[src/rtl/mcpu_ram_ctrl_sync.sv]
// mcpu_ram_ctrl_sync: dual-port word RAM controller for the microCPU.
// Data port (read/write) and instruction-fetch port (read-only) share one array.
// Each port runs its own IDLE -> BUSY -> IDLE handshake FSM. Writes acknowledge
// one cycle after acceptance; reads acknowledge RD_LATENCY cycles after acceptance.
// Optional feature macro: MCPU_RAM_CLEAR_EN -- zero the whole array after reset.
module mcpu_ram_ctrl_sync #(
  parameter int WORD_SIZE  = 8,
  parameter int ADDR_WIDTH = 8,
  parameter int RAM_SIZE   = 1 << ADDR_WIDTH,
  parameter int RD_LATENCY = 1
) (
  input  logic                  clk,
  input  logic                  rst_n,
  input  logic                  d_req,
  input  logic                  d_we,
  input  logic [ADDR_WIDTH-1:0] d_addr,
  input  logic [WORD_SIZE-1:0]  d_wdata,
  output logic                  d_ready,
  output logic                  d_ack,
  output logic [WORD_SIZE-1:0]  d_rdata,
  output logic                  d_err,
  input  logic                  i_req,
  input  logic [ADDR_WIDTH-1:0] i_addr,
  output logic                  i_ready,
  output logic                  i_ack,
  output logic [WORD_SIZE-1:0]  i_rdata
);

  localparam int CNT_W = $clog2(RD_LATENCY + 1);
  localparam logic [CNT_W-1:0] CNT_LOAD = CNT_W'(RD_LATENCY - 1);
  localparam logic [ADDR_WIDTH:0] RAM_LIMIT = (ADDR_WIDTH + 1)'(RAM_SIZE);

  typedef enum logic [1:0] {ST_IDLE, ST_BUSY, ST_CLEAR} state_t;

  logic [WORD_SIZE-1:0] mem [0:RAM_SIZE-1];

  state_t d_state, d_state_next;
  state_t i_state, i_state_next;
  logic [CNT_W-1:0] d_cnt, d_cnt_next;
  logic [CNT_W-1:0] i_cnt, i_cnt_next;
  logic d_we_pend, d_err_pend;
  logic [WORD_SIZE-1:0] d_buf, i_buf;
  logic d_ack_next, d_err_next, i_ack_next;
  logic [WORD_SIZE-1:0] d_rdata_next, i_rdata_next;
  logic d_accept, i_accept;
  logic d_in_range, i_in_range;
  logic d_wr_en;
  logic wr_en;
  logic [ADDR_WIDTH-1:0] wr_addr;
  logic [WORD_SIZE-1:0] wr_data;
  logic clr_last;

  assign d_accept   = d_req & d_ready;
  assign i_accept   = i_req & i_ready;
  assign d_in_range = ({1'b0, d_addr} < RAM_LIMIT);
  assign i_in_range = ({1'b0, i_addr} < RAM_LIMIT);
  // Out-of-range writes are dropped here so they never touch the array.
  assign d_wr_en    = d_accept & d_we & d_in_range;

`ifdef MCPU_RAM_CLEAR_EN
  localparam state_t RESET_STATE = ST_CLEAR;
  logic [ADDR_WIDTH-1:0] clr_addr;
  logic clr_active;

  assign clr_active = (d_state == ST_CLEAR);
  assign clr_last   = clr_active && (clr_addr == ADDR_WIDTH'(RAM_SIZE - 1));
  assign wr_en      = clr_active | d_wr_en;
  assign wr_addr    = clr_active ? clr_addr : d_addr;
  assign wr_data    = clr_active ? '0 : d_wdata;

  // Clear pointer walks the array once; reset always restarts it at address 0.
  always_ff @(posedge clk or negedge rst_n) begin
    if (!rst_n)
      clr_addr <= '0;
    else if (clr_active && !clr_last)
      clr_addr <= clr_addr + 1'b1;
  end
`else
  localparam state_t RESET_STATE = ST_IDLE;
  assign clr_last = 1'b0;
  assign wr_en    = d_wr_en;
  assign wr_addr  = d_addr;
  assign wr_data  = d_wdata;
`endif

  // Array write port plus both read ports, all sampled on the acceptance edge.
  // The fetch port bypasses a same-edge data write to the same word (write-first).
  always_ff @(posedge clk) begin
    if (wr_en)
      mem[wr_addr] <= wr_data;
    if (d_accept)
      d_buf <= d_in_range ? mem[d_addr] : '0;
    if (i_accept) begin
      if (!i_in_range)
        i_buf <= '0;
      else if (d_wr_en && (d_addr == i_addr))
        i_buf <= d_wdata;
      else
        i_buf <= mem[i_addr];
    end
  end

  // Data port state, latency counter and registered outputs.
  always_ff @(posedge clk or negedge rst_n) begin
    if (!rst_n) begin
      d_state    <= RESET_STATE;
      d_cnt      <= '0;
      d_ack      <= 1'b0;
      d_err      <= 1'b0;
      d_rdata    <= '0;
      d_we_pend  <= 1'b0;
      d_err_pend <= 1'b0;
    end else begin
      d_state <= d_state_next;
      d_cnt   <= d_cnt_next;
      d_ack   <= d_ack_next;
      d_err   <= d_err_next;
      d_rdata <= d_rdata_next;
      if (d_accept) begin
        d_we_pend  <= d_we;
        d_err_pend <= !d_in_range;
      end
    end
  end

  // Data port next state: writes finish after one cycle, reads after RD_LATENCY.
  always_comb begin
    d_state_next = d_state;
    d_cnt_next   = d_cnt;
    d_ready      = 1'b0;
    d_ack_next   = 1'b0;
    d_err_next   = 1'b0;
    d_rdata_next = d_rdata;
    case (d_state)
      ST_IDLE: begin
        d_ready = 1'b1;
        if (d_req) begin
          d_state_next = ST_BUSY;
          d_cnt_next   = d_we ? '0 : CNT_LOAD;
        end
      end
      ST_BUSY: begin
        if (d_cnt == '0) begin
          d_state_next = ST_IDLE;
          d_ack_next   = 1'b1;
          d_err_next   = d_err_pend;
          if (!d_we_pend)
            d_rdata_next = d_buf;
        end else begin
          d_cnt_next = d_cnt - 1'b1;
        end
      end
      ST_CLEAR: begin
        if (clr_last)
          d_state_next = ST_IDLE;
      end
      default: d_state_next = ST_IDLE;
    endcase
  end

  // Fetch port state, latency counter and registered outputs.
  always_ff @(posedge clk or negedge rst_n) begin
    if (!rst_n) begin
      i_state <= RESET_STATE;
      i_cnt   <= '0;
      i_ack   <= 1'b0;
      i_rdata <= '0;
    end else begin
      i_state <= i_state_next;
      i_cnt   <= i_cnt_next;
      i_ack   <= i_ack_next;
      i_rdata <= i_rdata_next;
    end
  end

  // Fetch port next state: every request is a read of RD_LATENCY cycles.
  always_comb begin
    i_state_next = i_state;
    i_cnt_next   = i_cnt;
    i_ready      = 1'b0;
    i_ack_next   = 1'b0;
    i_rdata_next = i_rdata;
    case (i_state)
      ST_IDLE: begin
        i_ready = 1'b1;
        if (i_req) begin
          i_state_next = ST_BUSY;
          i_cnt_next   = CNT_LOAD;
        end
      end
      ST_BUSY: begin
        if (i_cnt == '0) begin
          i_state_next = ST_IDLE;
          i_ack_next   = 1'b1;
          i_rdata_next = i_buf;
        end else begin
          i_cnt_next = i_cnt - 1'b1;
        end
      end
      ST_CLEAR: begin
        if (clr_last)
          i_state_next = ST_IDLE;
      end
      default: i_state_next = ST_IDLE;
    endcase
  end

endmodule
[config.mk]
export PLATFORM = ihp-sg13g2
export DESIGN_NAME = mcpu_ram_ctrl_sync
export DESIGN_NICKNAME = d
export VERILOG_FILES = /design/src/rtl/mcpu_ram_ctrl_sync.sv
export SDC_FILE = /design/constraint.sdc
export NUM_CORES = 2
export LEC_CHECK = 0
export ABC_AREA = 1
export BUFFER_PORTS_ARGS = -buffer_cell sg13g2_buf_2
export CAP_MARGIN = 10
export CORE_MARGIN = 20
export CORE_UTILIZATION = 39
export DETAILED_ROUTE_END_ITERATION = 10
export GPL_ROUTABILITY_DRIVEN = 1
export PLACE_DENSITY_LB_ADDON = 0.15
export SLEW_MARGIN = 25
export SYNTH_ARGS = -nofsm -noshare
export SYNTH_HDL_FRONTEND = slang
export SYNTH_SLANG_ARGS = --single-unit
[constraint.sdc]
create_clock -name clk -period 1.9 [get_ports clk]
set_clock_uncertainty 0.1 [all_clocks]
set_input_delay 0.475 -clock clk [delete_from_list [all_inputs] [get_ports clk]]
set_output_delay 0.475 -clock clk [all_outputs]
set_load 0.03 [all_outputs]
==> report_table.html <==
<table>
<tr><th>Metric</th><th>Value</th></tr>
<tr><th colspan="2">Status</th></tr>
<tr><td>Outcome</td><td>complete, but fails checks</td></tr>
<tr><td>Failing checks</td><td>max-fanout violations, negative setup slack</td></tr>
<tr><th colspan="2">Routing</th></tr>
<tr><td>1st-pass router iterations</td><td>5</td></tr>
<tr><td>Iteration-0 DRC count of the detailed router</td><td>8018</td></tr>
<tr><td>Antenna-violating nets left</td><td>0</td></tr>
<tr><td>Total detailed-routing wirelength</td><td>693500 um</td></tr>
<tr><td>Number of vias after detailed routing</td><td>116877</td></tr>
<tr><td>Post-detailed-route DRC marker count</td><td>0</td></tr>
<tr><td>Vias per Instance</td><td>6.201</td></tr>
<tr><td>WL/cell</td><td>36.80 um</td></tr>
<tr><th colspan="2">Power and ir drop</th></tr>
<tr><td>Total power consumption of the routed design</td><td>roughly 120 mW</td></tr>
<tr><td>Leakage dissipation</td><td>about 21000 nW</td></tr>
<tr><td>Power density of the placed cells</td><td>410.8 nW/um^2</td></tr>
<tr><td>Largest voltage drop on the vdd net</td><td>63140 uV</td></tr>
<tr><th colspan="2">Synth</th></tr>
<tr><td>Sequential area share after synthesis</td><td>44.23%</td></tr>
<tr><td>Mapped cell area</td><td>231000 um^2</td></tr>
<tr><td>Number of library cell types mapped by synthesis</td><td>40</td></tr>
<tr><td>Cells after synthesis</td><td>around 14000</td></tr>
<tr><td>Dominant register cell in the synthesized netlist</td><td>dfrbpq_1</td></tr>
<tr><td>Flops &amp; latches, synth</td><td>around 2100</td></tr>
<tr><td>Combinational family with the most area after synthesis</td><td>simple AND/OR/NAND/NOR gates</td></tr>
<tr><td>Basic-gate share of the synthesized area counting and, or, nand and nor cells</td><td>22.31%</td></tr>
<tr><td>Post-synthesis compound-gate area fraction</td><td>18.10%</td></tr>
<tr><td>Average instance area after synthesis</td><td>15.93 um^2</td></tr>
<tr><td>Post-synthesis xor/xnor area fraction</td><td>0.04400%</td></tr>
<tr><td>Fraction of synthesized area in multiplexers</td><td>0.1257%</td></tr>
<tr><td>Number of warnings issued by yosys</td><td>1</td></tr>
<tr><th colspan="2">Floorplan</th></tr>
<tr><td>Tap cell count</td><td>0</td></tr>
<tr><td>Core box area</td><td>587100 um^2</td></tr>
<tr><td>Die W</td><td>809.6 um</td></tr>
<tr><td>Die Y</td><td>809.6 um</td></tr>
<tr><td>Starting utilization of the core area</td><td>39.34%</td></tr>
<tr><td>Io pins</td><td>50</td></tr>
<tr><td>Number of core rows</td><td>202</td></tr>
<tr><td>Area enclosed by the die boundary</td><td>about 660000 um^2</td></tr>
<tr><th colspan="2">Critical path</th></tr>
<tr><td>Startpoint type of the worst setup path</td><td>input pin</td></tr>
<tr><td>Category of the worst setup path capture point</td><td>register</td></tr>
<tr><td>Path type of the worst setup path</td><td>input pin to register</td></tr>
<tr><td>Worst EP arrival</td><td>roughly 2.5 ns</td></tr>
<tr><td>Largest fanout on the critical path</td><td>8</td></tr>
<tr><td>Required time worst endpoint</td><td>2.19 ns</td></tr>
<tr><th colspan="2">Run</th></tr>
<tr><td>Max cap viols</td><td>0</td></tr>
<tr><th colspan="2">Timing</th></tr>
<tr><td>Number of max-fanout violations in the final report</td><td>4</td></tr>
<tr><td>Setup violators final</td><td>16</td></tr>
<tr><td>Ratio of final minimum period to clock period</td><td>115.8%</td></tr>
<tr><td>Worst relative slew slack</td><td>81.08%</td></tr>
<tr><td>Slew at the pin closest to its max-slew limit</td><td>0.4743 ns</td></tr>
<tr><td>Peak Freq</td><td>454.5 MHz</td></tr>
<tr><td>Final critical-path setup slack</td><td>-0.3004 ns</td></tr>
<tr><td>Count of endpoints failing hold in the final timing report</td><td>0</td></tr>
<tr><td>RSZ-0062 raised after global routing</td><td>yes</td></tr>
<tr><td>Fin crit period</td><td>around 2.2 ns</td></tr>
<tr><td>Number of slew-limit violations in the final report</td><td>0</td></tr>
<tr><th colspan="2">Clock tree</th></tr>
<tr><td>CTS tree</td><td>done</td></tr>
<tr><td>Number of CTS-inserted buffers</td><td>330</td></tr>
<tr><td>Post-CTS clock slew at the launch and capture registers of the worst setup and hold paths</td><td>0.03 ns</td></tr>
<tr><td>Number of H-tree levels</td><td>6</td></tr>
<tr><td>Root Driver</td><td>buf_16</td></tr>
<tr><td>Count of clock tree sinks</td><td>2085</td></tr>
<tr><td>Worst-skew pair later-pin latency</td><td>0.51 ns</td></tr>
<tr><td>Max Buffers Root-to-Sink</td><td>4</td></tr>
<tr><th colspan="2">Global route</th></tr>
<tr><td>Gr ovfl total</td><td>0</td></tr>
<tr><td>Number of antenna violations at the first check in global routing</td><td>15</td></tr>
<tr><td>Pin count of the biggest net entering global routing</td><td>17</td></tr>
<tr><td>Vias in the first global route</td><td>113775</td></tr>
<tr><td>Wire length of the first global-routing pass</td><td>962600 um</td></tr>
<tr><td>All-layer global routing usage</td><td>approximately an eighth</td></tr>
<tr><th colspan="2">Worst hold path</th></tr>
<tr><td>Hold crit path type</td><td>register to register</td></tr>
<tr><th colspan="2">Finish</th></tr>
<tr><td>Area taken by multi-input logic gates</td><td>94490 um^2</td></tr>
<tr><td>Count of nets after finishing</td><td>18817</td></tr>
<tr><td>Seq. cell area</td><td>just over 100000 um^2</td></tr>
<tr><td>Ratio of cells with drive above 1 in the final layout</td><td>roughly 18%</td></tr>
<tr><td>Signed area change from the synthesized netlist to the final layout</td><td>21.81%</td></tr>
<tr><td>Fillers</td><td>between 30000 and 40000</td></tr>
<tr><th colspan="2">Placement</th></tr>
<tr><td>Global placer's final weighted congestion</td><td>between 0.5 and 0.6</td></tr>
<tr><td>Detailed placer's ending HPWL</td><td>between 500000 and 600000 um</td></tr>
<tr><td>Count of input and output buffers</td><td>48</td></tr>
<tr><td>Worst slack, placed</td><td>-1.567 ns</td></tr>
</table>
cell type report:
type                            instances  area share (%)
Timing Repair Buffer                 3496           17.51
Inverter                              493          0.9983
Multi-Input combinational cell      10317           33.58
Tie cell                             2065           5.327
Antenna cell                            1        0.001935
Clock inverter                          2        0.004514
Sequential cell                      2085           36.31
Clock buffer                          389           6.272
critical path, cell delays in order:
cell     delay (ns)
buf_16         0.06
buf_16         0.09
buf_1          0.11
buf_4          0.16
buf_2          0.14
buf_2          0.14
buf_2          0.14
a21oi_1        0.08
o21ai_1        0.05
nand3_1        0.08
nand3_1        0.06
nand3_1        0.20
nand3_1        0.09
nand3_1        0.17
buf_2          0.16
nand3_1        0.06
nand3_1        0.11
nand2_2        0.05
nand2_2        0.04
final timing paths:
kind,slack (ns),end,start,cells past startpoint
max in group asynchronous,0.93,d_rdata[3],rst_n,3
worst min register to register,0.16,d_ack,d_state[0],0
min in group asynchronous,0.48,i_ack,rst_n,2
worst max register to register,0.04,i_buf[6],mem[87][6],12
worst max-delay path,-0.30,i_buf[0],i_addr[2],19
worst min-delay path,0.16,d_ack,d_state[0],0
logic make-up (layout without fill, tap and decap cells):
| group | after synthesis | in the layout |
|---|---|---|
| xor gates and xnor gates | 7 | 7 |
| other | 2 | 2066 |
| muxes | 16 | 16 |
| buffers and inverters | 2092 | 4380 |
| and+or+nand+nor | 5968 | 5968 |
| AOI/OAI and AO/OA | 4326 | 4326 |
| DFF | 2085 | 2085 |
layout by cell type, fill, tap and decap left out, drive strengths merged, types with 495 or more instances in the layout:
| cell | count |
|---|---|
| nand2 | 3153 |
| tiehi | 2064 |
| a22oi | 1047 |
| dfrbpq | 2085 |
| buf | 3882 |
| inv | 495 |
| a21oi | 881 |
| nand2b | 721 |
| o21ai | 2385 |
| nand3 | 1216 |
cells in the mapped netlist (all sizes together) (3+ instances only):
library cell  count  share of area, %
a21o             12             0.066
a21oi           881               3.7
a22oi          1047               4.9
and2              9             0.035
buf            1599                14
dfrbpq         2085                44
inv             493               1.2
mux2             16              0.13
nand2          3153                10
nand2b          721               3.3
nand3          1216               4.8
nand3b          199               1.1
nor2            424               1.5
nor2b            19             0.086
nor3            108              0.59
nor4             81              0.73
o21ai          2385               9.4
or3              26              0.14
or4               8             0.050
xnor2             4             0.025
xor2              3             0.019
per-layer routing:
metal | GRT usage [%] | wire (um) | part of all wire (%) | up-vias
Metal4 | 0.3043 | 33580 | 4.8 | 110
Metal1 | - | - | - | 57751
Metal2 | 28.53 | 317800 | 46 | 55058
Metal3 | 23.46 | 339300 | 49 | 3958
Metal5 | 0.1282 | 2789 | 0.40 | -
flip-flops by register name, indices dropped and copies added (netlist names), 8 cells and up:
register,cells
mem,2048
i_rdata,8
d_rdata,8
i_buf,8
d_buf,8
power breakdown:
part	internal [mW]	switching [mW]	total, mW
Sequential	60.8	0.625	61.4
Combinational	3.68	5.45	9.14
Clock	29.7	15.3	45.0
Total	94.2	21.4	116
stage by stage:
step / util (%) / hold WS [ns] / TNS, ns / instance area (um^2) / instances
3_5_place_dp: 44.01 / 0.1566 / -825.24 / 258400 / 18378
3_3_place_gp: 44.00 / 0.1589 / -801.12 / 258300 / 18365
6_report: 47.92 / 0.1552 / -2.686 / 281300 / 18848
2_1_floorplan: - / 0.09221 / 0 / 245900 / 16559
5_1_grt: 47.92 / 0.03442 / -2.051 / 281300 / 18847
4_1_cts: 47.37 / 0.004336 / -0.4471 / 278100 / 18804
what timing repair did:
item	4_1_cts	5_1_grt
setup buffers	45	64
setup endpoints to repair	18	163
hold buffers	3	0
hold endpoints to repair	6	0
resized for setup	219	358
pin swaps	100	208
Power figures use the tool's default switching activity.
